`config.mk`:
```
export PLATFORM = ihp-sg13g2
export DESIGN_NAME = wb_sequencer
export DESIGN_NICKNAME = d
export VERILOG_FILES = /design/src/rtl/wb_pkg.sv /design/src/rtl/wb_timeout_cnt.sv /design/src/rtl/wb_sequencer.sv
export SDC_FILE = /design/constraint.sdc
export NUM_CORES = 1
export LEC_CHECK = 0
export BUFFER_PORTS_ARGS = -buffer_cell sg13g2_buf_2
export CAP_MARGIN = 15
export CORE_ASPECT_RATIO = 1.1
export CORE_MARGIN = 25
export CORE_UTILIZATION = 40
export DETAILED_ROUTE_END_ITERATION = 7
export PLACE_DENSITY = 0.65
export SETUP_SLACK_MARGIN = 0.05
export SYNTH_ARGS = -nofsm -noshare
export SYNTH_HDL_FRONTEND = slang
export SYNTH_SLANG_ARGS = --single-unit
export TNS_END_PERCENT = 20
```
`constraint.sdc`:
```
create_clock -name CLK -period 3.2 [get_ports CLK]
set_clock_uncertainty 0.1 [all_clocks]
set_input_delay 0.64 -clock CLK [delete_from_list [all_inputs] [get_ports CLK]]
set_output_delay 0.64 -clock CLK [all_outputs]
set_load 0.005 [all_outputs]
```
`src/rtl/wb_pkg.sv`:
```
// Shared encodings for the write-back sequencer: descriptor classes, mux selects,
// FSM states and the flag-write "no write" code.
package wb_pkg;

    localparam logic [1:0] CLS_ALU  = 2'd0;
    localparam logic [1:0] CLS_LOAD = 2'd1;
    localparam logic [1:0] CLS_LINK = 2'd2;
    localparam logic [1:0] CLS_NOWB = 2'd3;

    localparam logic [1:0] MXRB_ALU = 2'b00;
    localparam logic [1:0] MXRB_DM  = 2'b01;
    localparam logic [1:0] MXRB_PC  = 2'b10;

    localparam logic [2:0] W_RF_NONE = 3'b000;

    typedef enum logic [1:0] {
        ST_IDLE     = 2'd0,
        ST_WAIT_MEM = 2'd1,
        ST_WRITE    = 2'd2
    } wb_state_t;

    function automatic logic [1:0] mxrb_for(input logic [1:0] cls);
        case (cls)
            CLS_LOAD: return MXRB_DM;
            CLS_LINK: return MXRB_PC;
            default:  return MXRB_ALU;
        endcase
    endfunction

endpackage

```
`src/rtl/wb_timeout_cnt.sv`:
```
// Clearable saturating cycle counter; tc is high once the count reaches TIMEOUT-1.
module wb_timeout_cnt #(
    parameter int TIMEOUT = 16
) (
    input  logic CLK,
    input  logic RST_N,
    input  logic clr,
    input  logic inc,
    output logic tc
);

    localparam logic [7:0] TC_VAL = 8'(TIMEOUT - 1);

    logic [7:0] cnt;

    always_ff @(posedge CLK or negedge RST_N) begin
        if (!RST_N) begin
            cnt <= 8'd0;
        end else if (clr) begin
            cnt <= 8'd0;
        end else if (inc && (cnt != TC_VAL)) begin
            cnt <= cnt + 8'd1;
        end
    end

    assign tc = (cnt == TC_VAL);

endmodule

```
`src/rtl/wb_sequencer.sv`:
```
// Write-back stage controller: sequences ALU/LINK/LOAD/NOWB descriptors into
// register-bank writes, waits on data memory for loads and counts retirements.
module wb_sequencer
    import wb_pkg::*;
#(
    parameter int TIMEOUT = 16,
    parameter int CNT_W   = 32
) (
    input  logic             CLK,
    input  logic             RST_N,
    input  logic             ex_valid,
    output logic             ex_ready,
    input  logic [1:0]       ex_class,
    input  logic [4:0]       ex_rd,
    input  logic [2:0]       ex_W_RF,
    output logic             dm_req,
    input  logic             dm_ack,
    output logic [1:0]       S_MXRB,
    output logic             rb_we,
    output logic [4:0]       rb_addr,
    output logic [2:0]       W_RF,
    output logic             mem_err,
    output logic [CNT_W-1:0] retired,
    output logic [1:0]       dbg_state
);

    // Handshake: a descriptor transfers on a rising edge where ex_valid && ex_ready;
    // ex_ready depends on state only, and the producer holds the descriptor until then.

    wb_state_t        state, state_nxt;
    logic             accept;
    logic             tc;
    logic             timeout_hit;
    logic [1:0]       mxrb_q;
    logic [4:0]       rd_q;
    logic [2:0]       wrf_q;
    logic             mem_err_q;
    logic [CNT_W-1:0] retired_q;
    logic [1:0]       ret_inc;

    function automatic wb_state_t next_for_class(input logic [1:0] cls);
        case (cls)
            CLS_LOAD: return ST_WAIT_MEM;
            CLS_NOWB: return ST_IDLE;
            default:  return ST_WRITE;
        endcase
    endfunction

    assign ex_ready = (state == ST_IDLE) || (state == ST_WRITE);
    assign accept   = ex_valid && ex_ready;

    wb_timeout_cnt #(.TIMEOUT(TIMEOUT)) u_timeout (
        .CLK   (CLK),
        .RST_N (RST_N),
        .clr   (accept && (ex_class == CLS_LOAD)),
        .inc   ((state == ST_WAIT_MEM) && !dm_ack),
        .tc    (tc)
    );

    always_ff @(posedge CLK or negedge RST_N) begin
        if (!RST_N) begin
            state <= ST_IDLE;
        end else begin
            state <= state_nxt;
        end
    end

    always_comb begin
        state_nxt   = state;
        dm_req      = 1'b0;
        rb_we       = 1'b0;
        timeout_hit = 1'b0;
        case (state)
            ST_IDLE: begin
                if (accept) state_nxt = next_for_class(ex_class);
            end
            ST_WAIT_MEM: begin
                dm_req = 1'b1;
                if (dm_ack) begin
                    state_nxt = ST_WRITE;
                end else if (tc) begin
                    state_nxt   = ST_IDLE;
                    timeout_hit = 1'b1;
                end
            end
            ST_WRITE: begin
                rb_we     = 1'b1;
                state_nxt = accept ? next_for_class(ex_class) : ST_IDLE;
            end
            default: state_nxt = ST_IDLE;
        endcase
    end

    // NOWB leaves the mux select and address untouched so the datapath stays quiet.
    always_ff @(posedge CLK or negedge RST_N) begin
        if (!RST_N) begin
            mxrb_q <= MXRB_ALU;
            rd_q   <= 5'd0;
            wrf_q  <= W_RF_NONE;
        end else if (accept && (ex_class != CLS_NOWB)) begin
            mxrb_q <= mxrb_for(ex_class);
            rd_q   <= ex_rd;
            wrf_q  <= (ex_class == CLS_ALU) ? ex_W_RF : W_RF_NONE;
        end
    end

    // A WRITE and a NOWB accept in the same cycle retire two descriptors.
    assign ret_inc = {1'b0, (state == ST_WRITE)} + {1'b0, (accept && (ex_class == CLS_NOWB))};

    always_ff @(posedge CLK or negedge RST_N) begin
        if (!RST_N) begin
            retired_q <= '0;
            mem_err_q <= 1'b0;
        end else begin
            retired_q <= retired_q + CNT_W'(ret_inc);
            mem_err_q <= timeout_hit;
        end
    end

    assign S_MXRB    = mxrb_q;
    assign rb_addr   = rd_q;
    assign W_RF      = rb_we ? wrf_q : W_RF_NONE;
    assign mem_err   = mem_err_q;
    assign retired   = retired_q;
    assign dbg_state = state;

endmodule
```
`ihp-sg13g2_excerpts/config.mk`:
```
# From ihp-sg13g2/config.mk (excerpt)
# A value set with ?= is a default, which the design's own settings replace.
export DONT_USE_CELLS += \
sg13g2_lgcp_1 \
sg13g2_sighold \
sg13g2_slgcp_1 \
sg13g2_dfrbp_2
export IO_PLACER_V ?= Metal2
export IO_PLACER_H ?= Metal3
export CORE_MARGIN ?= 17.5
export PLACE_DENSITY ?= 0.65
export MIN_ROUTING_LAYER    ?= Metal2
export MAX_ROUTING_LAYER    ?= Metal5
```
`ihp-sg13g2_excerpts/tech.lef`:
```
# From ihp-sg13g2/lef/sg13g2_tech.lef (excerpt)
LAYER Metal2
  TYPE ROUTING ;
  DIRECTION VERTICAL ;
  PITCH 0.48 ;
  WIDTH 0.20 ;
END Metal2
LAYER Metal3
  TYPE ROUTING ;
  DIRECTION HORIZONTAL ;
  PITCH 0.42 ;
  WIDTH 0.20 ;
END Metal3
LAYER Metal4
  TYPE ROUTING ;
  DIRECTION VERTICAL ;
  PITCH 0.48 ;
  WIDTH 0.20 ;
END Metal4
LAYER Metal5
  TYPE ROUTING ;
  DIRECTION HORIZONTAL ;
  PITCH 0.42 ;
  WIDTH 0.20 ;
END Metal5
# From ihp-sg13g2/lef/sg13g2_stdcell.lef (excerpt)
SITE CoreSite
  CLASS CORE ;
  SIZE 0.48 BY 3.78 ;
END CoreSite
```
`ihp-sg13g2_excerpts/setRC.tcl`:
```
# From ihp-sg13g2/setRC.tcl (excerpt)
# kohm/um and pF/um, for estimates until the routed wires are extracted.
set_layer_rc -layer Metal2 -resistance 2.53519E-03 -capacitance 1.69121E-04
set_layer_rc -layer Metal3 -resistance 1.54329E-03 -capacitance 1.82832E-04
set_layer_rc -layer Metal4 -resistance 6.31424E-04 -capacitance 1.66454E-04
set_layer_rc -layer Metal5 -resistance 6.84051E-04 -capacitance 8.57431E-05
set_wire_rc -signal -resistance 2.07259E-03 -capacitance 1.73072E-04
set_wire_rc -clock -resistance 2.48603E-03 -capacitance 1.44812E-04
```
`ihp-sg13g2_excerpts/cells.lib`:
```
/* An excerpt, not the whole library; the values are those that the flow read. It holds, for a
   selection of cell families, the type with the most instances after synthesis of the first run. It
   also covers part of the worst setup path after layout of the first run. Delay tables are given
   for some arcs of that path, cut to the rows and columns near its slews and loads. Of an arc's
   conditions, only those that set its delay on the path are kept. Other cells, attributes and
   tables are omitted. */
/* ihp-sg13g2/lib/sg13g2_stdcell_typ_1p20V_25C.lib */
library (sg13g2_stdcell_typ_1p20V_25C) {
  delay_model : table_lookup;
  capacitive_load_unit (1,pf);
  leakage_power_unit : "1pW";
  time_unit : "1ns";
  voltage_unit : "1V";
  input_threshold_pct_fall : 50;
  input_threshold_pct_rise : 50;
  nom_temperature : 25;
  nom_voltage : 1.2;
  output_threshold_pct_fall : 50;
  output_threshold_pct_rise : 50;
  slew_lower_threshold_pct_fall : 20;
  slew_lower_threshold_pct_rise : 20;
  slew_upper_threshold_pct_fall : 80;
  slew_upper_threshold_pct_rise : 80;
  operating_conditions (sg13g2_stdcell_typ_1p20V_25C) {
    process : 1;
    temperature : 25;
    voltage : 1.2;
  }
  lu_table_template (TIMING_DELAY_7x7ds1) {
    variable_1 : input_net_transition;
    variable_2 : total_output_net_capacitance;
  }
  cell (sg13g2_and3_1) {
    area : 12.7008;
    pin (X) {
      direction : "output";
      function : "(A*B*C)";
      max_capacitance : 0.3;
      timing () {
        related_pin : "B";
        timing_sense : positive_unate;
        timing_type : combinational;
        cell_fall (TIMING_DELAY_7x7ds1) {
          index_1 ("0.0186, 0.0966");
          index_2 ("0.0234, 0.039, 0.0648");
          values ( \
            "0.1233, 0.158554, 0.216025", \
            "0.161188, 0.196473, 0.254147" \
          );
        }
      }
    }
    pin (A) {
      direction : "input";
      capacitance : 0.00253572;
      rise_capacitance : 0.0025286;
      fall_capacitance : 0.00254283;
    }
    pin (B) {
      direction : "input";
      capacitance : 0.00251441;
      rise_capacitance : 0.00255653;
      fall_capacitance : 0.00247229;
    }
    pin (C) {
      direction : "input";
      capacitance : 0.00252248;
      rise_capacitance : 0.00257661;
      fall_capacitance : 0.00246835;
    }
  }
  cell (sg13g2_buf_1) {
    area : 7.2576;
    pin (X) {
      direction : "output";
      function : "A";
      max_capacitance : 0.3;
      timing () {
        related_pin : "A";
        timing_sense : positive_unate;
        timing_type : combinational;
        cell_fall (TIMING_DELAY_7x7ds1) {
          index_1 ("0.0186, 0.0966, 0.174");
          index_2 ("0.001, 0.0234, 0.039");
          values ( \
            "0.0526983, 0.107891, 0.142774", \
            "0.0854813, 0.142136, 0.177085", \
            "0.105421, 0.163464, 0.198522" \
          );
        }
      }
    }
    pin (A) {
      direction : "input";
      capacitance : 0.00226339;
      rise_capacitance : 0.00229273;
      fall_capacitance : 0.00223405;
    }
  }
  cell (sg13g2_dfrbpq_1) {
    area : 48.9888;
    cell_leakage_power : 510.516;
    pin (Q) {
      direction : "output";
      function : "IQ";
      max_capacitance : 0.3;
    }
    pin (CLK) {
      direction : "input";
      capacitance : 0.00276968;
      rise_capacitance : 0.00296935;
      fall_capacitance : 0.00253673;
    }
    pin (D) {
      direction : "input";
      capacitance : 0.00141962;
      rise_capacitance : 0.00140953;
      fall_capacitance : 0.00142972;
    }
    pin (RESET_B) {
      direction : "input";
      capacitance : 0.00508666;
      rise_capacitance : 0.00509659;
      fall_capacitance : 0.00507838;
    }
    ff (IQ,IQN) {
      clear : "RESET_B'";
      clocked_on : "CLK";
      next_state : "D";
    }
  }
  cell (sg13g2_inv_1) {
    area : 5.4432;
    cell_leakage_power : 63.0032;
    pin (Y) {
      direction : "output";
      function : "!(A)";
      max_capacitance : 0.3;
    }
    pin (A) {
      direction : "input";
      capacitance : 0.00286745;
      rise_capacitance : 0.0029192;
      fall_capacitance : 0.00281571;
    }
  }
  cell (sg13g2_nand4_1) {
    area : 10.8864;
    cell_leakage_power : 91.5718;
    pin (Y) {
      direction : "output";
      function : "!(A*B*C*D)";
      max_capacitance : 0.3;
      timing () {
        related_pin : "D";
        timing_sense : negative_unate;
        timing_type : combinational;
        cell_fall (TIMING_DELAY_7x7ds1) {
          index_1 ("0.0186, 0.0966");
          index_2 ("0.001, 0.0234, 0.039");
          values ( \
            "0.0829563, 0.26089, 0.383439", \
            "0.108794, 0.289985, 0.412895" \
          );
        }
      }
    }
    pin (A) {
      direction : "input";
      capacitance : 0.00287103;
      rise_capacitance : 0.00290247;
      fall_capacitance : 0.00283958;
    }
    pin (B) {
      direction : "input";
      capacitance : 0.00301034;
      rise_capacitance : 0.00310698;
      fall_capacitance : 0.00291369;
    }
    pin (C) {
      direction : "input";
      capacitance : 0.00302907;
      rise_capacitance : 0.00313842;
      fall_capacitance : 0.00291972;
    }
    pin (D) {
      direction : "input";
      capacitance : 0.00299934;
      rise_capacitance : 0.00312127;
      fall_capacitance : 0.00287742;
    }
  }
  cell (sg13g2_nor4_1) {
    area : 10.8864;
    cell_leakage_power : 99.7618;
    pin (Y) {
      direction : "output";
      function : "!(A+B+C+D)";
      max_capacitance : 0.3;
      timing () {
        related_pin : "A";
        timing_sense : negative_unate;
        timing_type : combinational;
        cell_rise (TIMING_DELAY_7x7ds1) {
          index_1 ("0.0966, 0.174, 0.3294");
          index_2 ("0.001, 0.0234");
          values ( \
            "0.141161, 0.408673", \
            "0.158012, 0.427982", \
            "0.18102, 0.462158" \
          );
        }
      }
    }
    pin (A) {
      direction : "input";
      capacitance : 0.00298675;
      rise_capacitance : 0.0029524;
      fall_capacitance : 0.00302109;
    }
    pin (B) {
      direction : "input";
      capacitance : 0.003003;
      rise_capacitance : 0.00299387;
      fall_capacitance : 0.00301212;
    }
    pin (C) {
      direction : "input";
      capacitance : 0.00297233;
      rise_capacitance : 0.00298617;
      fall_capacitance : 0.00295848;
    }
    pin (D) {
      direction : "input";
      capacitance : 0.00283259;
      rise_capacitance : 0.00292446;
      fall_capacitance : 0.00274073;
    }
  }
  cell (sg13g2_xor2_1) {
    area : 14.5152;
    cell_leakage_power : 184.817;
    pin (X) {
      direction : "output";
      function : "(A^B)";
      max_capacitance : 0.3;
      timing () {
        related_pin : "B";
        timing_sense : positive_unate;
        timing_type : combinational;
        when : "!A";
        cell_rise (TIMING_DELAY_7x7ds1) {
          index_1 ("0.0966, 0.174, 0.3294");
          index_2 ("0.001, 0.0234");
          values ( \
            "0.106176, 0.236836", \
            "0.127468, 0.258204", \
            "0.158904, 0.289961" \
          );
        }
      }
    }
    pin (A) {
      direction : "input";
      capacitance : 0.00574527;
      rise_capacitance : 0.00581365;
      fall_capacitance : 0.00567688;
    }
    pin (B) {
      direction : "input";
      capacitance : 0.00513561;
      rise_capacitance : 0.00521677;
      fall_capacitance : 0.00505445;
    }
  }
}
```
After elaboration in Yosys (flattened, before gate mapping) --
Cells that the tools add are included.
Storage, ports and cells: register bits after elaboration 53, output and inout bits 48
Cells by class: $add $sub $neg 3, eq/ne operators 10, mux-type cells 16, reduce and logical (&&, ||, !) cells 12
Operators with widths (count):
- $add 32x2->32 | 1
- $mux 8 | 2
- $add 8x1->8 const B | 1
- $eq 8x4->1 const B | 1
- $mux 2 | 4
- $ne 8x4->1 const B | 1
- $pmux 2 s2 | 2
- $eq 2x2->1 const B | 3
- $logic_and 1x1->1 | 6
- $mux 3 | 2
- $pmux 2 s3 | 1
- $mux 1 | 5
- $eq 2x1->1 const B | 2
- $logic_not 2->1 | 2
- $ne 2x2->1 const B | 2
- $ne 3x3->1 const B | 1
- $add 1x1->2 | 1
- $reduce_and 2->1 | 1
- $reduce_bool 2->1 | 1
- $logic_not 1->1 | 1
- $logic_or 1x1->1 | 1

Depth between registers and ports, before layout --
Gate-level depths: netlist of the first run.
word-level depth 6, depth in mapped cells 7, gate-level depth less buffers 5

Modules after synthesis --
A second synthesis of the first run with hierarchy kept.
Second synthesis, totals: cell total of the unflattened synthesis 239, area total of the unflattened synthesis 4639.3 µm²
Modules (own cells, without submodules):
- wb_sequencer | times used 1, cells each 193, area an instance 3866.4 µm², sequential area each 2204.5 µm²
- wb_timeout_cnt | times used 1, cells each 46, area an instance 772.9 µm², sequential area each 391.9 µm²

Worst setup path after synthesis of the first run --
Ideal clock, no wire load.
kind input-to-reg, start point input port ex_class[0], end point register retired_q[18] (netlist: retired[18]), arrival 1.358 ns, data required time 2.976 ns, path slack 1.618 ns, stages 7, buffers on the path 3, cells stage by stage buf_8 -> nand4_1 -> and3_1 -> buf_2 -> buf_4 -> nor4_1 -> xor2_1
On the way: cells in the longest elaborated chain, start to end 4
RTL lines:
- from (decl) | RTL line wb_sequencer.sv:13 | input logic [1:0] ex_class,
- $eq 2x2->1 | RTL line wb_sequencer.sv:108 | assign ret_inc = {1'b0, (state == ST_WRITE)} + {1'b0, (accept && (ex_class == CLS_NOWB))};
- $logic_and 1x1->1 | RTL line wb_sequencer.sv:108
- $add 1x1->2 | RTL line wb_sequencer.sv:108
- $add 32x2->32 | RTL line wb_sequencer.sv:115 | retired_q <= retired_q + CNT_W'(ret_inc);
- to (signal assigned) | RTL line wb_sequencer.sv:115
- to (decl) | RTL line wb_sequencer.sv:38 | logic [CNT_W-1:0] retired_q;
Every way passes these cells. A chain may end at the register's enable or synchronous reset.

Worst setup path after layout of the first run --
start point input port ex_class[1], end point register retired_q[28] (netlist: retired[28])
Same word-level chain as after synthesis.

Cells and area after synthesis of the first run, for the excerpt's cell types --
Instances and area:
- dfrbpq_1 | count 53, area 2596.4 µm²
- xor2_1 | count 26, area 377.4 µm²
- inv_1 | count 22, area 119.8 µm²
- nor4_1 | count 19, area 206.8 µm²
- nand4_1 | count 13, area 141.5 µm²
- buf_1 | count 4, area 29.0 µm²
- and3_1 | count 2, area 25.4 µm²
- types not in the excerpt (23) | count 106, area 1182.9 µm²
- total | count 245, area 4679.2 µm²

Worst setup path after layout of the first run, arc by arc --
With extracted wires. A load is pins plus wire; the timer also models wire resistance, so a delay can differ from the table's value at that load.
Launch: kind input-to-reg, input arrival 0.6400 ns
Arc by arc:
- buf_2 | pins A to X, edge in and out rise to rise, input wire delay 0.0000 ns, input transition 0.0001 ns, output load 0.0255 pF, arc delay 0.0845 ns, output arrival 0.7245 ns
- nand4_1 | pins D to Y, edge in and out rise to fall, input wire delay 0.0002 ns, input transition 0.0609 ns, output load 0.0029 pF, arc delay 0.1125 ns, output arrival 0.8372 ns
- and3_1 | pins B to X, edge in and out fall to fall, input wire delay 0.0000 ns, input transition 0.0858 ns, output load 0.0242 pF, arc delay 0.1576 ns, output arrival 0.9948 ns
- buf_1 | pins A to X, edge in and out fall to fall, input wire delay 0.0004 ns, input transition 0.0828 ns, output load 0.0220 pF, arc delay 0.1324 ns, output arrival 1.1276 ns
- buf_1 | pins A to X, edge in and out fall to fall, input wire delay 0.0002 ns, input transition 0.0767 ns, output load 0.0323 pF, arc delay 0.1528 ns, output arrival 1.2806 ns
- buf_1 | pins A to X, edge in and out fall to fall, input wire delay 0.0004 ns, input transition 0.1058 ns, output load 0.0362 pF, arc delay 0.1732 ns, output arrival 1.4541 ns
- nor4_1 | pins A to Y, edge in and out fall to rise, input wire delay 0.0003 ns, input transition 0.1177 ns, output load 0.0087 pF, arc delay 0.2382 ns, output arrival 1.6926 ns
- xor2_1 | pins B to X, edge in and out rise to rise, input wire delay 0.0002 ns, input transition 0.2030 ns, output load 0.0037 pF, arc delay 0.1493 ns, output arrival 1.8421 ns
At the end point: arrival 1.8421 ns, data required time 3.2045 ns, path slack 1.3623 ns

==> results of run 1 <==
## Yosys cell counts, drive strengths merged
master	n
a21o	3
a21oi	4
a221oi	1
a22oi	3
and2	7
and3	2
and4	5
buf	13
dfrbpq	53
inv	22
mux2	6
nand2	10
nand2b	3
nand3	9
nand3b	1
nand4	13
nor2	11
nor2b	2
nor3	12
nor4	23
o21ai	4
or2	2
or3	1
xnor2	9
xor2	26
## cell type report
| cell class | count | area, µm² |
|---|---|---|
| Clock inverter | 3 | 16.3 |
| Clock buffer | 9 | 131 |
| Timing Repair Buffer | 79 | 684 |
| Multi-Input combinational cell | 157 | 1810 |
| Inverter | 22 | 120 |
| Fill cell | 680 | 5860 |
| Sequential cell | 53 | 2600 |
## critical path, delay by kind of cell
kind | cells | cell delay, ns
buffers and inverters | 4 | 0.53
AND/OR/NAND/NOR | 3 | 0.51
XOR/XNOR | 1 | 0.15
## sequential cells by signal, indices dropped and copies added (netlist names)
signal and count:
S_MXRB 2, u_timeout.cnt 8, rb_addr 5, retired 32, mem_err 1, wrf_q 3
dbg_state 2
## logic make-up after synthesis
logic type | share of synthesized area (%)
flops | 55.5
simple gates | 22.0
mux | 2.33
compound gates | 3.37
buf+inv | 5.93
xor+xnor | 10.9
## worst max-delay path by stage
stage | end | slack, ns | cells after the start
2_1_floorplan | retired[18]$_DFF_PN0_ | 1.62 | 7
3_3_place_gp | retired[28]$_DFF_PN0_ | 1.21 | 8
3_5_place_dp | retired[28]$_DFF_PN0_ | 1.15 | 8
4_1_cts | retired[28]$_DFF_PN0_ | 1.39 | 8
5_1_grt | retired[28]$_DFF_PN0_ | 1.28 | 8
6_report | retired[28]$_DFF_PN0_ | 1.36 | 8
## cell usage in the layout, fill, tap and decap left out, types with 6 or more instances in the layout
cell              n
sg13g2_buf_4      9
sg13g2_nor3_1    12
sg13g2_and2_1     7
sg13g2_buf_1     18
sg13g2_nand4_1   13
sg13g2_xnor2_1    9
sg13g2_xor2_1    26
sg13g2_mux2_1     6
sg13g2_dfrbpq_1  53
sg13g2_nor2_1    11
sg13g2_nand3_1    9
sg13g2_nor4_1    19
sg13g2_nand2_1   10
sg13g2_inv_1     25
sg13g2_buf_2     61
## power by group through the flow
stage                     registers [mW]  clock network, mW  logic [mW]
after floorplan                     1.02                  0       0.126
after detailed placement            1.03                  0       0.223
after global routing                1.03              0.275       0.246
after global placement              1.03                  0       0.219
final                               1.02              0.248       0.217
after CTS                           1.02              0.254       0.223
## per-layer routing
metal	track usage, %	part of all wire [%]
Metal4	0	0.45
Metal3	7.67	44
Metal2	13.2	56
Metal5	0	0.034
## per-stage QoR
stage	std cells	total power [mW]	utilization (%)	area, µm²
6_report	323	1.49	47.8	5350
3_3_place_gp	311	1.25	46.4	5210
4_1_cts	323	1.50	47.8	5350
3_5_place_dp	311	1.26	46.4	5210
2_1_floorplan	245	1.15	-	4680
5_1_grt	323	1.55	47.8	5350
==> results.tsv, run 1 <==
metric	value	unit
cell-internal power	1.18	mW
Final Max Slew Viols	0	
Avg Synthesized Cell Area	19.1	µm²
Final WS setup	1.36	ns
drc violations	0	
Clock Tree Buf Depth	2	
remaining antenna violation count	0	
fraction of synthesized cell area taken by the top area cell type	55.5	%
portion of the clock cycle consumed by the worst path in the final layout	57.4	%
total via count in the routed design	2000	
post-synthesis net count	259	
vias per std cell	6.19	
number of cells produced by synthesis	245	
total of endpoints with negative setup slack in the final report	0	
number of setup buffers added after CTS	0	
nature of the critical path startpoint	input pin	
cell breakdown of the critical path	buf_2 > nand4_1 > and3_1 > buf_1 > buf_1 > buf_1 > nor4_1 > xor2_1	
floorplan die area	0.0250	mm²
power share of the combinational group	14.6	%
element type at the critical path end	register	
routability cong.	0.504	
start point of the worst hold path	retired[31]$_DFF_PN0_	
post-synthesis cell type with the largest combined area	sg13g2_dfrbpq_1	
number of port buffers	61	
clock network latency to the later pin of the worst-skew pair	0.23	ns
clock buffers created by TritonCTS	9	
top achievable clock speed	0.544	GHz
relative contribution of the clock network to total power	16.7	%
data arrival time of the critical path	1.84	ns
critical-path maximum fanout	8	
remaining global-route overflow	0	
post-CTS clock slew at the launch and capture registers of the worst setup and hold paths	0.05	ns
aggregate global-route resource usage	5.05	%
number of cells on the worst hold path	1	
initial antenna violation count	0	
number of ports placed on the die boundary	62	
Least-Margin Pin Slew	0.286	ns
hold buffers post-CTS	0	
part of the total power dissipated in sequential elements	68.7	%
result of the run	finished clean	
sequential element share of the synthesized area	55.5	%
Final min period	1.84	ns
flops & latches, synth	53	
Cell variety after synth	30	
global-route wire length before repair	14100	µm
Core Rows	29	
maximum ir drop on the vdd rail	2.24	mV
max-fanout violation count	0	
setup repair after global routing missed its margin	false	
P_leak	386	nW
top area cells in the synthesized netlist	sg13g2_dfrbpq_1 55%, sg13g2_xor2_1 8.1%, sg13g2_nor4_1 4.4%	
max_slew headroom	88.6	%
number of diodes added for antenna fixing	0	
destination of the worst register-to-register timing path	retired[28]$_DFF_PN0_	
Starting DRT DRC Count	140	
switching power summed over all nets	0.309	mW
standard cell with the maximum stage delay on the critical path	sg13g2_nor4_1	
PwrDens	278	mW/mm²
Well-Tap Cells	0	
post-place setup slack	1.15	ns
logic depth of the worst register-to-register path	6	
detailed-router iteration count before antenna repair	4	
Metal3 WL post-DR	3870	µm
worst setup path class	input pin to register	
post-CTS sizing	0	
total standard cell area after synthesis	0.00468	mm²
number of sinks handled by clock tree synthesis	53	
pin count of the biggest net entering global routing	9	
cell repeated most along the worst path	sg13g2_buf_1	
Metal2 wire length	4950	µm
worst min path class	register to register	
Total Wirelength	8870	µm
Initial Utilization	41.8	%
launching element of the worst setup path	ex_class[1]	
root buffer cell	sg13g2_buf_4	
number of maximum-capacitance constraint violations	0	
clock tree from TritonCTS	built	
floorplan die width	153	µm
share of final-layout standard cells stronger than drive strength 1	23.2	%
worst reg-to-reg setup slack	1.60	ns
deepest level of the CTS H-tree	3	
setup total negative slack	0	ns
area overhead of the layout relative to synthesis	14.4	%
final hold violation count	0	
largest stage delay on the critical path	0.24	ns
via count of the first global-routing pass	2093	
start of the worst register-to-register path	retired[2]$_DFF_PN0_	
Ys Warns	1	
CORE AREA	0.0112	mm²
CP Data Required Time	3.20	ns
Endpoint, Worst Hold	retired[31]$_DFF_PN0_	
post-detailed-route wirelength per cell	27.5	µm
fraction of power spent switching nets	20.8	%
die extent in y	163	µm
net count reported at finish	336	
routed length on Metal4	40	µm
HPWL after DPL	7010	µm
worst slack on hold paths	0.181	ns
Note: power is estimated with default switching activity, not from simulation.
==> run 2, diff against run 1 <==
--- a/config.mk
+++ b/config.mk
@@ -11,7 +11,7 @@
 export CORE_MARGIN = 25
 export CORE_UTILIZATION = 40
 export DETAILED_ROUTE_END_ITERATION = 7
-export PLACE_DENSITY = 0.65
+export PLACE_DENSITY = 0.67
 export SETUP_SLACK_MARGIN = 0.05
 export SYNTH_ARGS = -nofsm -noshare
 export SYNTH_HDL_FRONTEND = slang
==> constraint.sdc (replaced) <==
create_clock -name CLK -period 1.6 [get_ports CLK]
set_clock_uncertainty 0.1 [all_clocks]
set_input_delay 0.32 -clock CLK [delete_from_list [all_inputs] [get_ports CLK]]
set_output_delay 0.32 -clock CLK [all_outputs]
set_load 0.005 [all_outputs]
==> run 2 against run 1 <==
Compared with the run above:
- total power grew 100%
- global-route usage shrank 0.10 points
- clock power grew 97%
- critical path type is now register to register
- largest power group unchanged
- final cell count grew 3.4%
- highest routed layer is now Metal4
- combinational power grew 110%
==> results.tsv, run 2 (same netlist as run 1, synthesis figures left out) <==
metric	value	unit	change
area overhead of the layout relative to synthesis	16.7	%	
pin count of the biggest net entering global routing	9		unchanged
floorplan die area	0.0250	mm²	unchanged
number of port buffers	61		unchanged
Starting DRT DRC Count	102		-27%
die extent in y	163	µm	unchanged
worst setup path class	register to register		
PwrDens	547	mW/mm²	+97%
clock network latency to the later pin of the worst-skew pair	0.23	ns	about the same
result of the run	finished clean		
CORE AREA	0.0112	mm²	unchanged
overall power of the completed layout	2.98	mW	+100%
routability cong.	0.502		-0.32%
total via count in the routed design	1981		-0.95%
post-detailed-route wirelength per cell	26.3	µm	-4.1%
Clock Tree Buf Depth	2		unchanged
aggregate global-route resource usage	4.94	%	-0.10 points
number of ports placed on the die boundary	62		unchanged
detailed-router iteration count before antenna repair	5		+1
max_slew headroom	89.1	%	+0.54 points
drc violations	0		unchanged
Well-Tap Cells	0		unchanged
global-route track usage on Metal2	12.9	%	-0.33 points
flip-flop count of the largest register, all copies and words added	32		unchanged
net count reported at finish	347		+3.3%
most used cells in the layout excluding fill and tap cells	65 x sg13g2_buf_2, 53 x sg13g2_dfrbpq_1, 26 x sg13g2_xor2_1, 25 x sg13g2_inv_1, 22 x sg13g2_buf_1		
via count of the first global-routing pass	2085		-0.38%
number of diodes added for antenna fixing	0		unchanged
deepest level of the CTS H-tree	3		unchanged
routed length on Metal4	120	µm	+200%
remaining global-route overflow	0		unchanged
top achievable clock speed	0.754	GHz	
highest-utilization routing layer at the global route stage	Metal2		
Total Wirelength	8800	µm	-0.79%
data arrival time of the critical path	1.33	ns	-0.51 ns
Least-Margin Pin Slew	0.272	ns	-0.0136 ns
global-route wire length before repair	13800	µm	-1.7%
clock buffers created by TritonCTS	9		unchanged
setup repair after global routing missed its margin	false		
buffer and inverter count on the worst path	1		-3
cell breakdown of the critical path	nand4_1 > and3_1 > buf_1 > nor4_1 > xor2_1		
Core Rows	29		unchanged
Metal4 Resource Use GR	0	%	unchanged
hold buffers post-CTS	0		unchanged
nature of the critical path startpoint	register		
cell family with the largest share of critical-path delay	simple AND/OR/NAND/NOR gates		
P_leak	384	nW	-0.60%
post-CTS clock slew at the launch and capture registers of the worst setup and hold paths	0.05	ns	about the same
floorplan die width	153	µm	unchanged
root buffer cell	sg13g2_buf_4		
final hold violation count	0		unchanged
max-fanout violation count	0		unchanged
CP Data Required Time	1.61	ns	-1.59 ns
maximum ir drop on the vdd rail	5.21	mV	+130%
number of sinks handled by clock tree synthesis	53		unchanged
Final Max Slew Viols	0		unchanged
vias per std cell	5.93		-4.2%
post-CTS sizing	0		unchanged
total of endpoints with negative setup slack in the final report	0		unchanged
remaining antenna violation count	0		unchanged
most frequent standard cell in the layout excluding fill and tap cells	sg13g2_buf_2		
Metal3 WL post-DR	3860	µm	-0.28%
FF+latch area	0.00260	mm²	unchanged
setup total negative slack	0	ns	unchanged
worst min path class	input pin to register		
clock tree from TritonCTS	built		
portion of the clock cycle consumed by the worst path in the final layout	82.9	%	
share of final-layout standard cells stronger than drive strength 1	24.6	%	+1.3 points
GRT Metal3 Usage	7.56	%	-0.11 points
Final min period	1.33	ns	
number of setup buffers added after CTS	0		unchanged
fill cell count	653		-4.0%
largest stage delay on the critical path	0.25	ns	about the same
area occupied by multi-input gates	0.00181	mm²	unchanged
standard cell with the maximum stage delay on the critical path	sg13g2_dfrbpq_1		
Initial Utilization	41.8	%	unchanged
critical-path maximum fanout	8		unchanged
Metal2 wire length	4820	µm	-2.7%
initial antenna violation count	0		unchanged
HPWL after DPL	7010	µm	about the same
element type at the critical path end	register		
number of maximum-capacitance constraint violations	0		unchanged
-- run 2: changes by cell type in the layout (fill, tap and decap cells not counted), sizes merged --
cell and change:
buf +11
-- run 2: report_power, final --
group          switching (mW)  internal [mW]
clock network           0.276          0.213
logic                   0.231          0.225
registers               0.104           1.94
-- run 2: per-layer routing --
metal / share of wire, % / vias up
Metal4: 1.4 / 0
Metal3: 44 / 24
Metal1: - / 1070
Metal5: 0 / -
Metal2: 55 / 887
-- run 2: worst min-delay path: cells and delay by family --
kind | cells | cell delay, ns
buffers and inverters | 2 | 0.09
AOI/OAI and AO/OA | 1 | 0.06
-- run 2: path summary, 6_finish.rpt --
kind | from | end | slack, ns | cells past startpoint
worst max-delay path | dbg_state[1]$_DFFE_PN0P_ | retired[11]$_DFF_PN0_ | 0.27 | 5
min in group asynchronous | RST_N | retired[1]$_DFF_PN0_ | 0.19 | 1
worst min-delay path | ex_W_RF[2] | wrf_q[2]$_DFFE_PN0P_ | 0.16 | 3
max in group asynchronous | RST_N | rb_addr[1]$_DFFE_PN0P_ | 0.76 | 3
worst min register to register | retired[31]$_DFF_PN0_ | retired[31]$_DFF_PN0_ | 0.18 | 1
worst max register to register | dbg_state[1]$_DFFE_PN0P_ | retired[11]$_DFF_PN0_ | 0.27 | 5
-- run 2: metrics by stage --
stage                     worst slack (ns)  cell area [µm²]  hold slack, ns  util (%)  std cells
after global routing                 0.161             5460           0.135      48.7        334
after detailed placement             0.112             5290           0.171      47.2        320
after global placement               0.155             5290           0.165      47.2        320
after CTS                            0.151             5440           0.146      48.5        332
final                                0.273             5460           0.161      48.7        334
after floorplan                      0.338             4680           0.164         -        245
-- run 2: final cells by class --
| class | instances | share of cell area, % |
|---|---|---|
| inverters | 22 | 2.19 |
| multi-input cells | 157 | 33.1 |
| flip-flops and latches | 53 | 47.5 |
| clock inverters | 3 | 0.299 |
| clock buffers | 9 | 2.39 |
| repair buffers | 90 | 14.5 |
==> run 3, diff against run 2 <==
==> constraint.sdc (replaced) <==
create_clock -name CLK -period 1.1 [get_ports CLK]
set_clock_uncertainty 0.1 [all_clocks]
set_input_delay 0.22 -clock CLK [delete_from_list [all_inputs] [get_ports CLK]]
set_output_delay 0.22 -clock CLK [all_outputs]
set_load 0.005 [all_outputs]
==> run 3 against run 2 <==
Compared with the run above:
- register-to-register slack got worse by 0.42 ns
- total power increased by 60%
- first-iteration DRC count fell by 2.0%
- hold slack worse by 0.10 ns
- setup slack worse by 0.42 ns
- the flow now finishes with violations (negative setup slack)
- final area is 19% higher
- via count rose by 12%
- utilization increased by 9.4 points
- sequential cell count unchanged
- highest routed layer unchanged
- critical endpoint is now retired[20]$_DFF_PN0_
- routed wire length increased by 16%
- maximum frequency is 6.1% higher
==> results.tsv, run 3 (same netlist as run 1, synthesis figures left out) <==
metric	value	unit	change
aggregate global-route resource usage	5.59	%	+0.65 points
number of diodes added for antenna fixing	0		unchanged
root buffer cell	sg13g2_buf_4		
remaining global-route overflow	0		unchanged
overall power of the completed layout	4.76	mW	+60%
Core Rows	29		unchanged
post-detailed-route wirelength per cell	25.1	µm	-4.7%
drc violations	0		unchanged
PwrDens	731	mW/mm²	+34%
critical-path maximum fanout	5		-3
die extent in y	163	µm	unchanged
initial antenna violation count	0		unchanged
result of the run	complete, but fails checks		
setup repair after global routing missed its margin	true		
critical path capture point	retired[20]$_DFF_PN0_		
top achievable clock speed	0.800	GHz	+6.1%
global-route wire length before repair	15600	µm	+13%
net count reported at finish	414		+19%
most used cells in the layout excluding fill and tap cells	76 x sg13g2_buf_2, 70 x sg13g2_buf_1, 41 x sg13g2_dfrbpq_1, 26 x sg13g2_xor2_1, 24 x sg13g2_inv_1		
data arrival time of the critical path	1.26	ns	-0.07 ns
routability cong.	0.498		-0.72%
Final Max Slew Viols	0		unchanged
Least-Margin Pin Slew	0.250	ns	-0.0223 ns
launching element of the worst setup path	retired[6]$_DFF_PN0_		
deepest level of the CTS H-tree	3		unchanged
cell breakdown of the critical path	and4_2 > buf_1 > nand4_1 > buf_4 > nor4_2 > xor2_1		
vias per std cell	5.46		-8.0%
CP Data Required Time	1.11	ns	-0.50 ns
number of ports placed on the die boundary	62		unchanged
cell family with the largest share of critical-path delay	simple AND/OR/NAND/NOR gates		
element type at the critical path end	register		
via count of the first global-routing pass	2372		+14%
total of endpoints with negative setup slack in the final report	30		+30
post-layout util	58.1	%	+9.4 points
area overhead of the layout relative to synthesis	39.2	%	
buffer and inverter count on the worst path	2		+1
maximum ir drop on the vdd rail	7.36	mV	+41%
standard cell with the maximum stage delay on the critical path	sg13g2_and4_2		
nature of the critical path startpoint	register		
placed cells	376		+18%
worst min path class	input pin to register		
count of non-filler cells in the finished layout	405		+21%
Total Wirelength	10200	µm	+16%
Crit. path cell count	6		+1
number of sinks handled by clock tree synthesis	53		unchanged
remaining antenna violation count	0		unchanged
post-CTS clock slew at the launch and capture registers of the worst setup and hold paths	0.05	ns	about the same
number of port buffers	61		unchanged
Final WS setup	-0.150	ns	-0.423 ns
floorplan die area	0.0250	mm²	unchanged
pin count of the biggest net entering global routing	9		unchanged
worst reg-to-reg setup slack	-0.15	ns	-0.42 ns
floorplan die width	153	µm	unchanged
max_slew headroom	90.0	%	+0.89 points
final hold violation count	0		unchanged
Starting DRT DRC Count	100		-2.0%
detailed-router iteration count before antenna repair	4		-1
Well-Tap Cells	0		unchanged
largest stage delay on the critical path	0.22	ns	-0.03 ns
clock tree from TritonCTS	built		
start of the worst register-to-register path	retired[6]$_DFF_PN0_		
clock network latency to the later pin of the worst-skew pair	0.24	ns	about the same
violations in the final reports	negative setup slack		
number of maximum-capacitance constraint violations	0		unchanged
portion of the clock cycle consumed by the worst path in the final layout	114	%	+31 points
total via count in the routed design	2210		+12%
logic depth of the worst register-to-register path	6		+1
worst setup path class	register to register		
clock buffers created by TritonCTS	9		unchanged
Final min period	1.25	ns	-0.0767 ns
Clock Tree Buf Depth	2		unchanged
Metal2 wire length	6040	µm	+25%
HPWL after DPL	7680	µm	+9.5%
share of final-layout standard cells stronger than drive strength 1	37.8	%	+13 points
flip-flop count of the largest register, all copies and words added	32		unchanged
destination of the worst register-to-register timing path	retired[20]$_DFF_PN0_		
Initial Utilization	41.8	%	unchanged
max-fanout violation count	0		unchanged
Metal3 WL post-DR	4010	µm	+3.9%
most frequent standard cell in the layout excluding fill and tap cells	sg13g2_buf_2		
routed length on Metal4	120	µm	unchanged
P_leak	329	nW	-14%
CORE AREA	0.0112	mm²	unchanged
==> run 3: metrics by stage <==
stage                     cell area [µm²]  hold slack (ns)  TNS (ns)  setup WS (ns)
final                                6520           0.0588     -2.48         -0.150
after floorplan                      4760            0.164    -0.773        -0.0560
after detailed placement             5810            0.176     -5.03         -0.251
after CTS                            6320           0.0422     -2.23         -0.140
after global routing                 6520           0.0310     -4.93         -0.239
after global placement               5810            0.169     -3.95         -0.167
==> run 3: timing repair <==
item | 4_1_cts | 5_1_grt
endpoints found under the setup margin | 50 | 62
gates resized for setup | 38 | 25
hold buffers | 0 | 0
cloned | 0 | 0
pin swaps | 25 | 22
setup buffers | 6 | 7
==> run 3: final cells by class <==
| class | count | area, µm² |
|---|---|---|
| clock inverter | 3 | 16.3 |
| fill | 606 | 4690 |
| inverter | 22 | 122 |
| clock buffer | 13 | 160 |
| multi-input combinational | 157 | 2100 |
| sequential | 53 | 2620 |
| timing repair buffer | 157 | 1500 |
==> run 3: worst min path at each step <==
stage                                from                     end  slack [ns]  cells after the start
detailed placement  retired[31]$_DFF_PN0_   retired[31]$_DFF_PN0_        0.18                      1
global route                     ex_rd[2]  rb_addr[2]$_DFFE_PN0P_        0.03                      2
finish                         ex_W_RF[1]    wrf_q[1]$_DFFE_PN0P_        0.06                      3
global placement    retired[31]$_DFF_PN0_   retired[31]$_DFF_PN0_        0.17                      1
CTS                            ex_W_RF[1]    wrf_q[1]$_DFFE_PN0P_        0.04                      3
floorplan           retired[31]$_DFF_PN0_   retired[31]$_DFF_PN0_        0.16                      1
==> run 3: metal layers <==
metal	up-vias	track usage, %	share of wire, %
Metal5	-	0	0
Metal4	0	0	1.2
Metal3	18	7.99	39
Metal2	979	15.3	59
Metal1	1213	-	-
==> run 3: power by group <==
| group | internal (mW) | switching (mW) |
|---|---|---|
| clock network | 0.351 | 0.422 |
| logic | 0.530 | 0.556 |
| registers | 2.83 | 0.0743 |
| total | 3.71 | 1.05 |
==> run 3: worst min-delay path: stages <==
cell	delay, ns
sg13g2_buf_2	0.06
sg13g2_a22oi_1	0.06
sg13g2_inv_1	0.03
